==> src/rtl/mac_pkg.sv <==
// Shared types and defaults for the streaming MAC stages.
// State encoding, Q-format defaults and accumulator sizing.
package mac_pkg;

    typedef enum logic [1:0] {
        ACCUM = 2'd0,
        DRAIN = 2'd1,
        HOLD  = 2'd2
    } state_e;

    localparam int WIDTH_DEF = 16;
    localparam int FRAC_DEF  = 8;
    localparam int DEPTH_DEF = 4;

    // Smallest accumulator that cannot wrap over DEPTH full-scale products.
    function automatic int acc_w_min(input int width, input int depth);
        return 2 * width + $clog2(depth);
    endfunction

    localparam int ACC_W_MIN_DEF = acc_w_min(WIDTH_DEF, DEPTH_DEF);
    localparam int ACC_W_DEF     = 40;

    localparam logic signed [WIDTH_DEF-1:0] SMAX_DEF = 16'sh7FFF;
    localparam logic signed [WIDTH_DEF-1:0] SMIN_DEF = 16'sh8000;

endpackage

==> src/rtl/mac_sat_round.sv <==
// Combinational rescale: arithmetic shift by FRAC, then saturate.
// MAC_ROUND_EN adds round-half-up ahead of the shift.
module mac_sat_round #(
    parameter int ACC_W = 40,
    parameter int WIDTH = 16,
    parameter int FRAC  = 8
) (
    input  logic [ACC_W-1:0] acc_i,
    output logic [WIDTH-1:0] data_o,
    output logic             sat_o
);

    localparam int PADW = ACC_W + 2 - WIDTH;

    localparam logic signed [ACC_W:0] SMAX =
        {{PADW{1'b0}}, {(WIDTH-1){1'b1}}};
    localparam logic signed [ACC_W:0] SMIN =
        {{PADW{1'b1}}, {(WIDTH-1){1'b0}}};

    // One guard bit so the rounding add cannot overflow.
    logic signed [ACC_W:0] ext;
    logic signed [ACC_W:0] shf;

`ifdef MAC_ROUND_EN
    localparam logic signed [ACC_W:0] HALF =
        ((ACC_W+1)'(1) << FRAC) >> 1;
    assign ext = $signed({acc_i[ACC_W-1], acc_i}) + HALF;
`else
    assign ext = $signed({acc_i[ACC_W-1], acc_i});
`endif

    assign shf = ext >>> FRAC;

    // Clip the shifted value into the signed WIDTH range.
    always_comb begin
        sat_o  = 1'b0;
        data_o = shf[WIDTH-1:0];
        if (shf > SMAX) begin
            sat_o  = 1'b1;
            data_o = SMAX[WIDTH-1:0];
        end else if (shf < SMIN) begin
            sat_o  = 1'b1;
            data_o = SMIN[WIDTH-1:0];
        end
    end

endmodule

==> src/rtl/mac_stream_acc.sv <==
// Streaming dot-product MAC: multiply, accumulate DEPTH terms, rescale.
// Rounding in the rescaler is enabled by defining MAC_ROUND_EN.
module mac_stream_acc
    import mac_pkg::*;
#(
    parameter int WIDTH = WIDTH_DEF,
    parameter int FRAC  = FRAC_DEF,
    parameter int DEPTH = DEPTH_DEF,
    parameter int ACC_W = ACC_W_DEF
) (
    input  logic             clk,
    input  logic             rst_n,
    input  logic             in_valid,
    output logic             in_ready,
    input  logic [WIDTH-1:0] in_a,
    input  logic [WIDTH-1:0] in_b,
    output logic             out_valid,
    input  logic             out_ready,
    output logic [WIDTH-1:0] out_data,
    output logic             out_sat
);

    localparam int CNT_W = (DEPTH > 1) ? $clog2(DEPTH) : 1;
    localparam logic [CNT_W-1:0] LAST = CNT_W'(DEPTH - 1);

    state_e                   state_q, state_d;
    logic [CNT_W-1:0]         cnt_q, cnt_d;
    logic signed [2*WIDTH-1:0] prod_q, prod_d;
    logic                     prod_vld_q, prod_vld_d;
    logic signed [ACC_W-1:0]  acc_q, acc_d;
    logic                     in_ready_q, in_ready_d;
    logic                     out_valid_q, out_valid_d;
    logic [WIDTH-1:0]         out_data_q, out_data_d;
    logic                     out_sat_q, out_sat_d;

    logic [WIDTH-1:0] rs_data;
    logic             rs_sat;
    logic             accept;
    logic             last_term;
    logic             release_out;
    logic             load;
    logic             clear;

    assign accept      = in_valid && in_ready_q;
    assign last_term   = accept && (cnt_q == LAST);
    assign release_out = out_valid_q && out_ready;

    mac_sat_round #(
        .ACC_W (ACC_W),
        .WIDTH (WIDTH),
        .FRAC  (FRAC)
    ) u_sat_round (
        .acc_i  (acc_q),
        .data_o (rs_data),
        .sat_o  (rs_sat)
    );

    // State register plus all datapath and output flops.
    always_ff @(posedge clk or negedge rst_n) begin
        if (!rst_n) begin
            state_q     <= ACCUM;
            cnt_q       <= '0;
            prod_q      <= '0;
            prod_vld_q  <= 1'b0;
            acc_q       <= '0;
            in_ready_q  <= 1'b0;
            out_valid_q <= 1'b0;
            out_data_q  <= '0;
            out_sat_q   <= 1'b0;
        end else begin
            state_q     <= state_d;
            cnt_q       <= cnt_d;
            prod_q      <= prod_d;
            prod_vld_q  <= prod_vld_d;
            acc_q       <= acc_d;
            in_ready_q  <= in_ready_d;
            out_valid_q <= out_valid_d;
            out_data_q  <= out_data_d;
            out_sat_q   <= out_sat_d;
        end
    end

    // Next state: DRAIN waits until no product is still in flight.
    always_comb begin
        state_d = state_q;
        unique case (state_q)
            ACCUM:   if (last_term) state_d = DRAIN;
            DRAIN:   if (!prod_vld_q) state_d = HOLD;
            HOLD:    if (release_out) state_d = ACCUM;
            default: state_d = ACCUM;
        endcase
    end

    // FSM outputs: result load, accumulator clear, registered ready.
    always_comb begin
        load       = (state_q == DRAIN) && !prod_vld_q;
        clear      = (state_q == HOLD) && release_out;
        in_ready_d = (state_d == ACCUM);
    end

    // Two-stage datapath: product register, then accumulate.
    always_comb begin
        cnt_d      = cnt_q;
        prod_d     = prod_q;
        prod_vld_d = accept;
        acc_d      = acc_q;
        if (accept) begin
            cnt_d  = last_term ? '0 : cnt_q + 1'b1;
            prod_d = $signed(in_a) * $signed(in_b);
        end
        if (clear) begin
            acc_d = '0;
        end else if (prod_vld_q) begin
            acc_d = acc_q + ACC_W'(prod_q);
        end
    end

    // Result register holds until the downstream handshake.
    always_comb begin
        out_valid_d = out_valid_q;
        out_data_d  = out_data_q;
        out_sat_d   = out_sat_q;
        if (load) begin
            out_valid_d = 1'b1;
            out_data_d  = rs_data;
            out_sat_d   = rs_sat;
        end else if (release_out) begin
            out_valid_d = 1'b0;
        end
    end

    assign in_ready  = in_ready_q;
    assign out_valid = out_valid_q;
    assign out_data  = out_data_q;
    assign out_sat   = out_sat_q;

endmodule

==> config.mk <==
export PLATFORM = ihp-sg13g2
export DESIGN_NAME = mac_stream_acc
export DESIGN_NICKNAME = d
export VERILOG_FILES = /design/src/rtl/mac_pkg.sv /design/src/rtl/mac_sat_round.sv /design/src/rtl/mac_stream_acc.sv
export SDC_FILE = /design/constraint.sdc
export NUM_CORES = 1
export LEC_CHECK = 0
export ABC_AREA = 1
export BUFFER_PORTS_ARGS = -buffer_cell sg13g2_buf_2
export CORE_ASPECT_RATIO = 0.8
export CORE_UTILIZATION = 27
export CTS_BUF_LIST = sg13g2_buf_4 sg13g2_buf_8
export DETAILED_ROUTE_END_ITERATION = 16
export GPL_TIMING_DRIVEN = 0
export PLACE_DENSITY = 0.43
export REMOVE_ABC_BUFFERS = 1
export SLEW_MARGIN = 20
export SYNTH_ARGS = -nofsm -noshare
export SYNTH_HDL_FRONTEND = slang
export SYNTH_HIERARCHICAL = 1
export SYNTH_SLANG_ARGS = --single-unit
==> constraint.sdc <==
create_clock -name clk -period 2.9 [get_ports clk]
set_input_delay 0.145 -clock clk [delete_from_list [all_inputs] [get_ports clk]]
set_output_delay 0.145 -clock clk [all_outputs]
set_load 0.02 [all_outputs]
==> results of run 1 <==
## timing repair
item / 4_1_cts / 5_1_grt
setup buffers: 534 / 150
gates resized for setup: 265 / 158
endpoints found under the setup margin: 40 / 47
endpoints found under the hold margin: 0 / 0
pin swaps: 164 / 221
## metrics by stage
stage	TNS (ns)	total power, W	cell area, um2	std cells	util, %
after detailed placement	-26.64	0.01459	30850	2911	27.28
final	-12.08	0.01918	37280	3411	32.96
after floorplan	-0.5134	0.01241	29430	2729	-
after global routing	-24.93	0.02142	37280	3411	32.96
after CTS	-8.773	0.01890	36780	3454	32.52
after global placement	-19.07	0.01444	29920	2783	26.46
## worst max-delay path: cells and delay by family (launching register included)
| kind | cells | cell delay [ns] |
|---|---|---|
| buffers and inverters | 39 | 2.70 |
| xor gates and xnor gates | 1 | 0.12 |
| AOI/OAI and AO/OA | 1 | 0.08 |
| DFF | 1 | 0.20 |
| and+or+nand+nor | 2 | 0.17 |
## routing by layer
metal   vias to the layer above  global-route usage [%]
Metal4                        2                  0.5921
Metal3                      418                   12.19
Metal1                    10060                       -
Metal2                     8365                   16.86
Metal5                        -                       0
## registers in the layout (all words and copies together) (netlist names)
signal	cells
acc_q	40
cnt_q	2
in_ready	1
out_data	16
out_sat	1
out_valid	1
prod_q	32
prod_vld_q	1
state_q	2
## final cells by class
type	instances	share of cell area (%)
Inverter	317	4.857
Multi-Input combinational cell	2316	63.41
Clock buffer	17	1.076
Timing Repair Buffer	665	18.03
Sequential cell	96	12.63
## placed cells by master, fill, tap and decap left out, drive strengths merged, types with 19 or more instances in the layout
cell type | Yosys | final
and2 | 74 | 74
xnor2 | 304 | 304
nor2b | 66 | 66
nand2 | 632 | 632
o21ai | 118 | 118
dfrbpq | 96 | 96
nand2b | 95 | 95
a21oi | 234 | 234
nor2 | 300 | 300
nand3 | 150 | 150
mux2 | 19 | 19
inv | 317 | 317
a21o | 64 | 64
xor2 | 206 | 206
buf | 110 | 682
## final timing paths
path                       startpoint           to  cells past startpoint
max in group asynchronous       rst_n    out_valid                      5
min in group asynchronous       rst_n  out_data[0]                      3
hold reg to reg              cnt_q[0]     cnt_q[0]                      1
hold / removal              out_ready    out_valid                      3
setup reg to reg             acc_q[1]     acc_q[1]                     43
setup / recovery             acc_q[1]     acc_q[1]                     43
## power groups by stage
| stage | Clock (W) | Sequential, W | Combinational [W] |
|---|---|---|---|
| after floorplan | 0 | 0.00178 | 0.0106 |
| after global placement | 0 | 0.00178 | 0.0127 |
| after detailed placement | 0 | 0.00177 | 0.0128 |
| after CTS | 0.000789 | 0.00176 | 0.0164 |
| after global routing | 0.000841 | 0.00176 | 0.0188 |
| final | 0.000774 | 0.00176 | 0.0167 |
## synthesized netlist by cell type (13+ instances only)
| library cell | count | area (um2) |
|---|---|---|
| buf_4 | 13 | 188.7 |
| inv_1 | 308 | 1677 |
| buf_2 | 39 | 353.8 |
| nor2b_1 | 65 | 589.7 |
| o21ai_1 | 118 | 1070 |
| and2_1 | 74 | 671.3 |
| a21oi_1 | 221 | 2005 |
| nor3_1 | 17 | 154.2 |
| nor2_2 | 21 | 228.6 |
| xnor2_1 | 304 | 4413 |
| buf_8 | 31 | 731.2 |
| nand2b_1 | 92 | 834.6 |
| buf_1 | 24 | 174.2 |
| xor2_1 | 206 | 2990 |
| a21o_1 | 64 | 812.9 |
| nor2_1 | 279 | 2025 |
| nand3_1 | 150 | 1361 |
| mux2_1 | 19 | 344.7 |
| nand2_1 | 568 | 4122 |
| a21oi_2 | 13 | 188.7 |
| dfrbpq_1 | 96 | 4703 |
| nand2_2 | 64 | 696.7 |
## logic make-up (layout without fill, tap and decap cells)
| group | count (synthesis) | count (layout) |
|---|---|---|
| and+or+nand+nor | 1359 | 1359 |
| xor gates and xnor gates | 510 | 510 |
| AOI/OAI and AO/OA | 428 | 428 |
| buffers and inverters | 428 | 999 |
| DFF | 96 | 96 |
| muxes | 19 | 19 |
==> summary.txt, run 1 <==
Floorplan
  – I/O pin count: 55
  – CORE AREA: 113100 um2
  – Die area: 140000 um2
  – Initial core utilization: 27.44%
  – N_taps: 0
  – Cell row count: 79
  – Die Y-Extent: about 340 um
  – Width of the die: 414.0 um

Synthesis
  – Simple-gate portion of the synthesized area: 35.49%
  – Compound-gate portion of the synthesized area: 13.58%
  – Mean Syn Cell Area: between 10 and 15 um2
  – Top FF cell, synth: dfrbpq_1
  – Cells after Synth: 2840
  – Mux share of post-synthesis cell area: 1.111%
  – Post-synth cell types: 35
  – Flip-flop and latch count after synthesis: 96
  – Seq/Total Area, Yosys: 15.16%
  – Main combinational cell family by area after synthesis: simple AND/OR/NAND/NOR gates
  – Cell area after synthesis: between 30000 and 40000 um2
  – Synth warn: 4
  – XOR/XNOR Fraction of Synth Area: 23.86%

Setup path
  – Element type at the critical path end: flop
  – R2R Setup Slk: -0.50 ns
  – Worst EP required: between 2 and 3 ns
  – Kind of critical path: reg2reg
  – WP data arrival: between 3 and 4 ns
  – Slowest-stage cell, CP: dfrbpq_2
  – Slowest stage delay, CP: 0.20 ns
  – Startpoint Class: flop
  – Peak fanout along the critical path: 2
  – Worst path most repeated cell: buf_1

Route
  – Metal3 Routed Length: between 30 and 40 mm
  – First-pass DRT Iterations: 4
  – WL Metal2: 39.03 mm
  – Via count: approximately 19000
  – DR iter-0 viols: 911
  – Highest Signal Layer: Metal5
  – Metal4 WL: 3.389 mm
  – Wire length per cell: 22.85 um
  – Routed WL: 77.93 mm
  – # DRC: 0
  – Via density: 5.524
  – Routed Antenna Nets: 0

Power and ir drop
  – Clock network power share: under 10%
  – Switching power: 0.008904 W
  – Gate power share: 86.8%
  – Pint: 0.01027 W
  – Pwr dens: 514.6 nW/um2
  – Worst VDD drop: 35560 uV
  – Sequential power share: 9.2%
  – Switching share of power: a little under half
  – Leak pwr: 4882 nW

Status
  – Failing checks: fanout limit, setup timing
  – Outcome: finished with violations

Layout
  – Fillers: 7862
  – Layout cell share with drive strength beyond 1: 13.66%
  – Diodes inserted: 0
  – Multi-input gate area: 23640 um2
  – Layout area overhead: 20.14%
  – Net count, final: 3449
  – Register area: 4707 um2

Clock tree
  – H-tree levels: 4
  – Root buf cell: buf_8
  – Clk sinks: 96
  – Clk slew on worst S/H paths: around 0.030 ns
  – CTS tree: done
  – CTS Buffer Depth: 2
  – Post-CTS Hold Buffers: 0
  – Clock latency on the worst-skew pair: 0.24 ns
  – Num CTS Buffers: 17

Timing
  – Fin crit period: about 3.4 ns
  – Hold Slack: 0.2341 ns
  – Worst Tran Pin Value: 0.3703 ns
  – Fmax: 0.2940 GHz
  – Max-fanout violation count: 1
  – Slew margin rel.: 85.23%
  – Hold Violations, Final: 0
  – Setup violators final: 35
  – Pins Over Slew Limit: 0
  – Final Cycle Share: 117.3%
  – Fin worst setup slack: -0.5019 ns
  – Unrepaired setup endpoints after global routing: true
  – Final clock skew: approximately 0.0048 ns

Placement
  – Post-detail-place hpwl: 61.50 mm
  – Port Buffers: 54
  – Dpl ws: -1.337 ns
  – GPL Wtd Cong: about 0.46

GRT
  – Total gr overflow: 0
  – All-Layer GR Usage: ~7.3%
  – Global-route wire length before repair: 122.7 mm
  – Antenna violations before repair: 0
  – Vias in the first global route: just under 20000
  – Pin count of the biggest net entering global routing: 17

Min path
  – Worst min path class: in2reg

Flow run
  – Max-cap violations: 0
No activity file was read; power rests on OpenSTA's default activity.
==> inputs of run 2 (changes only) <==
--- a/config.mk
+++ b/config.mk
@@ -17,5 +17,5 @@
 export SLEW_MARGIN = 20
 export SYNTH_ARGS = -nofsm -noshare
 export SYNTH_HDL_FRONTEND = slang
-export SYNTH_HIERARCHICAL = 1
 export SYNTH_SLANG_ARGS = --single-unit
+export TNS_END_PERCENT = 50
==> summary.txt, run 2 <==
Layout
  – Max reg flops: 40 (unchanged)
  – Layout area overhead: 14.22%
  – Most common cell after layout, fill and taps aside: nand2_1
  – Diodes inserted: 0 (unchanged)
  – Net count, final: 3237 (-6.1%)
  – Layout cell share with drive strength beyond 1: 13.66% (about the same)
  – Top reg by flops: acc_q
  – Most frequent cells in the layout: nand2_1, buf_1, inv_1, xnor2_1, xor2_1

Route
  – Routed WL: 72.13 mm (-7.4%)
  – Via density: 5.547 (+0.41%)
  – First-pass DRT Iterations: 5 (+1)
  – Via count: 17750 (-5.8%)
  – Routed Antenna Nets: 0 (unchanged)
  – Wire length per cell: 22.55 um (-1.3%)
  – # DRC: 0 (unchanged)
  – DR iter-0 viols: 818 (-10%)

Floorplan
  – Cell row count: 79 (unchanged)
  – Die area: 138700 um2 (-0.94%)
  – CORE AREA: 112400 um2 (-0.63%)
  – I/O pin count: 55 (unchanged)
  – Die Y-Extent: 336.6 um (-0.46%)
  – Initial core utilization: 27.33% (-0.11 points)
  – Width of the die: 412.1 um (-0.47%)
  – N_taps: 0 (unchanged)

Timing
  – Fin crit period: 3.501 ns (+0.09898 ns)
  – Final Cycle Share: 120.7% (+3.4 points)
  – Setup tns final: -11.52 ns (+0.5613 ns)
  – Slew margin rel.: 83.47% (-1.8 points)
  – Pins Over Slew Limit: 0 (unchanged)
  – Worst Tran Pin Value: 0.4144 ns (+0.04409 ns)
  – Setup violators final: 33 (-5.7%)
  – Fin worst setup slack: -0.6008 ns (-0.09898 ns)
  – Unrepaired setup endpoints after global routing: true
  – Max-fanout violation count: 1 (unchanged)
  – Hold Violations, Final: 0 (unchanged)
  – Final clock skew: 0.01069 ns (+0.005845 ns)
  – Fmax: 0.2856 GHz (-2.8%)

Setup path
  – Startpoint Class: input pin
  – WP data arrival: 3.62 ns (+0.13 ns)
  – Slowest stage delay, CP: 0.19 ns (about the same)
  – Kind of critical path: in2reg
  – Peak fanout along the critical path: 8 (+6)
  – Worst EP required: 3.02 ns (+0.03 ns)
  – CP delay by family, top: simple AND/OR/NAND/NOR gates
  – Worst r2r src: acc_q[1]
  – Worst path most repeated cell: nand2_2
  – Element type at the critical path end: flop
  – Crit path launch: in_b[8]
  – Buf+Inv Stages, Crit Path: 5 (-87%)
  – Slowest-stage cell, CP: xnor2_1

Flow run
  – Max-cap violations: 0 (unchanged)

Clock tree
  – CTS Buffer Depth: 2 (unchanged)
  – H-tree levels: 4 (unchanged)
  – Post-CTS Hold Buffers: 0 (unchanged)
  – Root buf cell: buf_8
  – Clk slew on worst S/H paths: 0.03 ns (about the same)
  – Num CTS Buffers: 17 (unchanged)
  – Clk sinks: 96 (unchanged)
  – Clock latency on the worst-skew pair: 0.24 ns (about the same)
  – CTS tree: done

Synthesis
  – Synth warn: 1 (-3)
  – Flip-flop and latch count after synthesis: 96 (unchanged)
  – Yosys top cell by area: dfrbpq_1
  – Cell area after synthesis: 30710 um2 (-1.0%)
  – Seq/Total Area, Yosys: 15.31% (+0.16 points)
  – Synth cell count leaders: nand2_1, inv_1, xnor2_1
  – Most common cell in the netlist: nand2_1
  – Post-synth cell types: 36 (+2.9%)
  – Cells after Synth: 2748 (-3.2%)
  – Yosys top cell area share: 15.31% (+0.16 points)
  – Mean Syn Cell Area: 11.17 um2 (+2.3%)
  – Top cells by area, synth: dfrbpq_1, xnor2_1, xor2_1
  – Top FF cell, synth: dfrbpq_1

Placement
  – Post-detail-place hpwl: 58.77 mm (-4.4%)
  – GPL Wtd Cong: 0.4669 (+2.3%)
  – Port Buffers: 54 (unchanged)

GRT
  – Total gr overflow: 0 (unchanged)
  – Pin count of the biggest net entering global routing: 17 (unchanged)
  – All-Layer GR Usage: 6.594% (-0.69 points)
  – Antenna violations before repair: 0 (unchanged)
  – Vias in the first global route: 17640 (-8.5%)
  – Global-route wire length before repair: 110.4 mm (-10%)

Status
  – Failing checks: fanout limit, setup timing
  – Outcome: finished with violations

Min path
  – Worst min path class: in2reg
  – Min-Delay Startpoint: in_b[0]
[run 2: cell types whose count changed in the layout (fill, tap and decap cells not counted), moves of 9 or more]
cell	previous run	this run
o21ai_1	118	151
a21oi_1	186	175
nand2_1	466	438
mux2_1	19	1
nor2b_1	63	46
a21oi_2	48	34
xor2_1	206	252
nor2_1	261	231
nand3_1	150	109
buf_1	503	395
nor2b_2	3	12
nor2_2	39	24
xnor2_1	304	283
buf_16	29	16
[run 2: repair_timing]
action / 4_1_cts / 5_1_grt
pin swaps: 143 / 195
gates cloned: 0 / 0
setup buffers: 265 / 133
resized for setup: 180 / 98
setup endpoints to repair: 37 / 39
[run 2: final cells by class]
| type | instances | area [um2] |
|---|---|---|
| fill | 7839 | 77300 |
| clock buffer | 17 | 401.0 |
| inverter | 324 | 1836 |
| sequential | 96 | 4705 |
| multi-input combinational | 2219 | 22820 |
| timing repair buffer | 543 | 5314 |
[run 2: through the flow]
step	cell area [um2]	util (%)	instances	hold slack (ns)	worst slack (ns)
final	35080	31.21	3199	0.1377	-0.6008
after global routing	35080	31.21	3199	0.1337	-0.9683
after CTS	33860	30.13	3093	0.1349	-0.5177
after detailed placement	30400	27.06	2821	0.2692	-1.607
after global placement	29470	26.23	2693	0.2706	-1.357
after floorplan	28990	-	2639	0.2420	-0.5140
[run 2: tightest hold or removal path, cell delays in order]
cell,delay (ns)
buf_2,0.08
a21oi_1,0.08
a21oi_1,0.04
[run 2: path summary, 6_finish.rpt]
path	to	slack, ns	cells past startpoint
setup / recovery	prod_q[28]	-0.60	38
hold / removal	prod_q[0]	0.14	3
setup reg to reg	acc_q[37]	-0.55	37
hold reg to reg	cnt_q[1]	0.28	1
max in group asynchronous	prod_q[3]	1.95	5
min in group asynchronous	out_data[14]	0.40	3
[run 2: cells by family after synthesis]
group           synth area share, %
simple gates                  33.69
xor+xnor                      25.29
compound gates                14.11
buf+inv                       11.53
flops                         15.31
mux                         0.05909
[run 2: routing by layer]
| layer | wire [um] | share of wire, % | vias up | GRT usage, % |
|---|---|---|---|---|
| Metal2 | 36770 | 51 | 7867 | 15.14 |
| Metal1 | - | - | 9507 | - |
| Metal3 | 33090 | 46 | 368 | 11.37 |
| Metal4 | 2265 | 3.1 | 4 | 0.2292 |
| Metal5 | 5 | 0.0069 | - | 0 |
Power of run 2 is left out: the tool's default activity adds up to more than one toggle a clock period on the data nets, which glitch-free logic cannot reach.
==> inputs of run 3 (changes only) <==
--- a/config.mk
+++ b/config.mk
@@ -5,14 +5,15 @@
 export SDC_FILE = /design/constraint.sdc
 export NUM_CORES = 1
 export LEC_CHECK = 0
-export ABC_AREA = 1
+export ABC_AREA = 0
 export BUFFER_PORTS_ARGS = -buffer_cell sg13g2_buf_2
 export CORE_ASPECT_RATIO = 0.8
 export CORE_UTILIZATION = 27
 export CTS_BUF_LIST = sg13g2_buf_4 sg13g2_buf_8
 export DETAILED_ROUTE_END_ITERATION = 16
 export GPL_TIMING_DRIVEN = 0
-export PLACE_DENSITY = 0.43
+export HOLD_SLACK_MARGIN = 0.03
+export PLACE_DENSITY_LB_ADDON = 0.08
 export REMOVE_ABC_BUFFERS = 1
 export SLEW_MARGIN = 20
 export SYNTH_ARGS = -nofsm -noshare
==> summary.txt, run 3 <==
Status
  – Outcome: finished with violations
  – Failing checks: fanout limit, setup timing

Floorplan
  – Initial core utilization: 27.20% (-0.13 points)
  – CORE AREA: 123500 um2 (+9.9%)
  – Die area: 150500 um2 (+8.5%)
  – N_taps: 0 (unchanged)
  – I/O pin count: 55 (unchanged)
  – Die Y-Extent: 350.5 um (+4.1%)
  – Width of the die: 429.3 um (+4.2%)
  – Cell row count: 83 (+5.1%)

Synthesis
  – Top FF cell, synth: dfrbpq_1
  – Cells after Synth: 2936 (+6.8%)
  – Mean Syn Cell Area: 11.44 um2 (+2.4%)
  – Most common cell in the netlist: nand2_1
  – Flip-flop and latch count after synthesis: 96 (unchanged)
  – Post-synth cell types: 38 (+5.6%)
  – Synth warn: 1 (unchanged)
  – Yosys top cell area share: 19.23% (+3.9 points)
  – Top cells by area, synth: xnor2_1, dfrbpq_1, nand2_1
  – Yosys top cell by area: xnor2_1
  – Seq/Total Area, Yosys: 14.00% (-1.3 points)
  – Cell area after synthesis: 33590 um2 (+9.4%)
  – Synth cell count leaders: nand2_1, xnor2_1, o21ai_1

Clock tree
  – Root buf cell: buf_8
  – CTS Buffer Depth: 2 (unchanged)
  – Num CTS Buffers: 17 (unchanged)
  – CTS tree: done
  – Clk slew on worst S/H paths: 0.03 ns (about the same)
  – Clk sinks: 96 (unchanged)
  – Clock latency on the worst-skew pair: 0.24 ns (about the same)
  – H-tree levels: 4 (unchanged)

Power and ir drop
  – Switching share of power: between 40% and 50%
  – Worst VDD drop: between 20000 and 30000 uV
  – Gate power share: 80.3%
  – Pwr dens: 534.5 nW/um2
  – Switching power: 0.009822 W
  – Sequential power share: between 10% and 20%
  – Pint: 0.01082 W
  – Leak pwr: 5474 nW
  – Clock network power share: 3.8%

Setup path
  – Element type at the critical path end: flop
  – Worst EP required: 3.00 ns (-0.02 ns)
  – R2R Setup Slk: -1.58 ns (-1.03 ns)
  – Worst path most repeated cell: buf_1
  – Slowest stage delay, CP: 0.20 ns (about the same)
  – Startpoint Class: flop
  – Kind of critical path: reg2reg
  – WP data arrival: 4.58 ns (+0.96 ns)
  – Slowest-stage cell, CP: a221oi_1
  – Peak fanout along the critical path: 3 (-5)

Route
  – Routed Antenna Nets: 0 (unchanged)
  – Routed WL: 92.55 mm (+28%)
  – DR iter-0 viols: 918 (+12%)
  – # DRC: 0 (unchanged)
  – Via density: 5.916 (+6.6%)
  – Wire length per cell: 27.46 um (+22%)
  – First-pass DRT Iterations: 4 (-1)
  – Via count: 19940 (+12%)

Layout
  – Layout cell share with drive strength beyond 1: 10.71% (-3.0 points)
  – Diodes inserted: 0 (unchanged)
  – Final instance area: 38630 um2 (+10%)
  – Top reg by flops: acc_q
  – Net count, final: 3409 (+5.3%)
  – Most common cell after layout, fill and taps aside: buf_1
  – Fillers: 8556 (+9.1%)
  – Max reg flops: 40 (unchanged)
  – Fin cells: 3371 (+5.4%)
  – Layout area overhead: 15.02%
  – Most frequent cells in the layout: buf_1, nand2_1, xnor2_1, o21ai_1, nor2_1

Placement
  – Dpl ws: -2.962 ns (-1.355 ns)
  – Placement Cell Area: 32690 um2 (+7.5%)
  – Post-Place Cells: 2926 (+3.7%)
  – GPL Wtd Cong: 0.4540 (-2.8%)
  – Port Buffers: 54 (unchanged)
  – Post-detail-place hpwl: 72.63 mm (+24%)

Timing
  – Hold Violations, Final: 0 (unchanged)
  – Fin worst setup slack: -1.580 ns (-0.9788 ns)
  – Pins Over Slew Limit: 0 (unchanged)
  – Unrepaired setup endpoints after global routing: true
  – Slew margin rel.: 82.62% (-0.85 points)
  – Final Cycle Share: 154.5% (+34 points)
  – Fmax: 0.2232 GHz (-22%)
  – Fin crit period: 4.480 ns (+0.9788 ns)
  – Setup violators final: 44 (+33%)
  – Final clock skew: 0.006744 ns (-0.003947 ns)
  – Max-fanout violation count: 1 (unchanged)
  – Worst Tran Pin Value: 0.4358 ns (+0.02139 ns)
  – Hold Slack: 0.2304 ns (+0.09270 ns)

GRT
  – Vias in the first global route: 19860 (+13%)
  – Pin count of the biggest net entering global routing: 17 (unchanged)
  – Global-route wire length before repair: 139.4 mm (+26%)
  – Antenna violations before repair: 0 (unchanged)
  – Total gr overflow: 0 (unchanged)
  – All-Layer GR Usage: 7.860% (+1.3 points)

Min path
  – Worst min path class: in2reg

Flow run
  – Max-cap violations: 0 (unchanged)
-- run 3: changes by cell type after synthesis, moves of 32 or more --
cell,delta
inv_1,-229
o21ai_1,+164
xnor2_1,+162
buf_1,+159
nand2_2,-120
xor2_1,-81
nand3_1,-61
or2_1,+61
nor2_1,+32
-- run 3: final cells by class --
| cell class | count | area, um2 | area share [%] |
|---|---|---|---|
| Clock buffer | 17 | 401.0 | 1.038 |
| Inverter | 79 | 433.6 | 1.122 |
| Multi-Input combinational cell | 2484 | 25910 | 67.06 |
| Sequential cell | 96 | 4708 | 12.19 |
| Timing Repair Buffer | 695 | 7183 | 18.59 |
-- run 3: logic make-up (layout without fill, tap and decap cells) --
group / count (synthesis) / count (layout) / synth area share [%]
AND/OR/NAND/NOR: 1216 / 1216 / 29.63
buffers and inverters: 356 / 791 / 10.02
AO/OA/AOI/OAI: 631 / 631 / 18.59
flip-flops: 96 / 96 / 14.00
multiplexers: 21 / 21 / 1.135
XOR/XNOR: 616 / 616 / 26.62
-- run 3: worst paths after layout --
kind	startpoint	end	cells after the start
min reg2reg	out_data[3]	out_data[3]	2
max in group asynchronous	rst_n	prod_q[28]	4
min in group asynchronous	rst_n	out_data[3]	3
max reg2reg	acc_q[0]	acc_q[6]	55
min	in_b[1]	prod_q[1]	4
max	acc_q[0]	acc_q[6]	55
-- run 3: worst max-delay path: cells and delay by family, from the launching register on --
family          cells  cell delay, ns
compound gates      4            0.50
buf+inv            45            3.14
simple gates        4            0.23
xor+xnor            2            0.29
flops               1            0.19
-- run 3: power by group through the flow --
stage               Clock [W]  Sequential [W]  Combinational, W
floorplan                   0         0.00323            0.0104
global placement            0         0.00333            0.0133
detailed placement          0         0.00331            0.0136
CTS                  0.000796         0.00330            0.0165
global route         0.000848         0.00337            0.0186
finish               0.000775         0.00328            0.0166
-- run 3: repair_timing --
action,in CTS,in global routing
hold buffers,1,0
resized for setup,231,165
endpoints found under the setup margin,43,45
endpoints found under the hold margin,1,0
setup buffers,411,146
pin swaps,124,203
-- run 3: routing by layer --
layer,wire (um),up-vias,GRT usage (%)
Metal5,11,-,0
Metal4,2481,2,0.1786
Metal3,43460,397,13.52
Metal2,46600,9069,18.14
Metal1,-,10470,-
-- run 3: through the flow --
| stage | TNS [ns] | utilization [%] | total power [W] |
|---|---|---|---|
| finish | -42.78 | 31.28 | 0.02065 |
| detailed placement | -64.32 | 26.47 | 0.01693 |
| global placement | -65.12 | 25.22 | 0.01664 |
| floorplan | -17.60 | - | 0.01367 |
| global route | -56.87 | 31.28 | 0.02285 |
| CTS | -41.49 | 30.08 | 0.02060 |
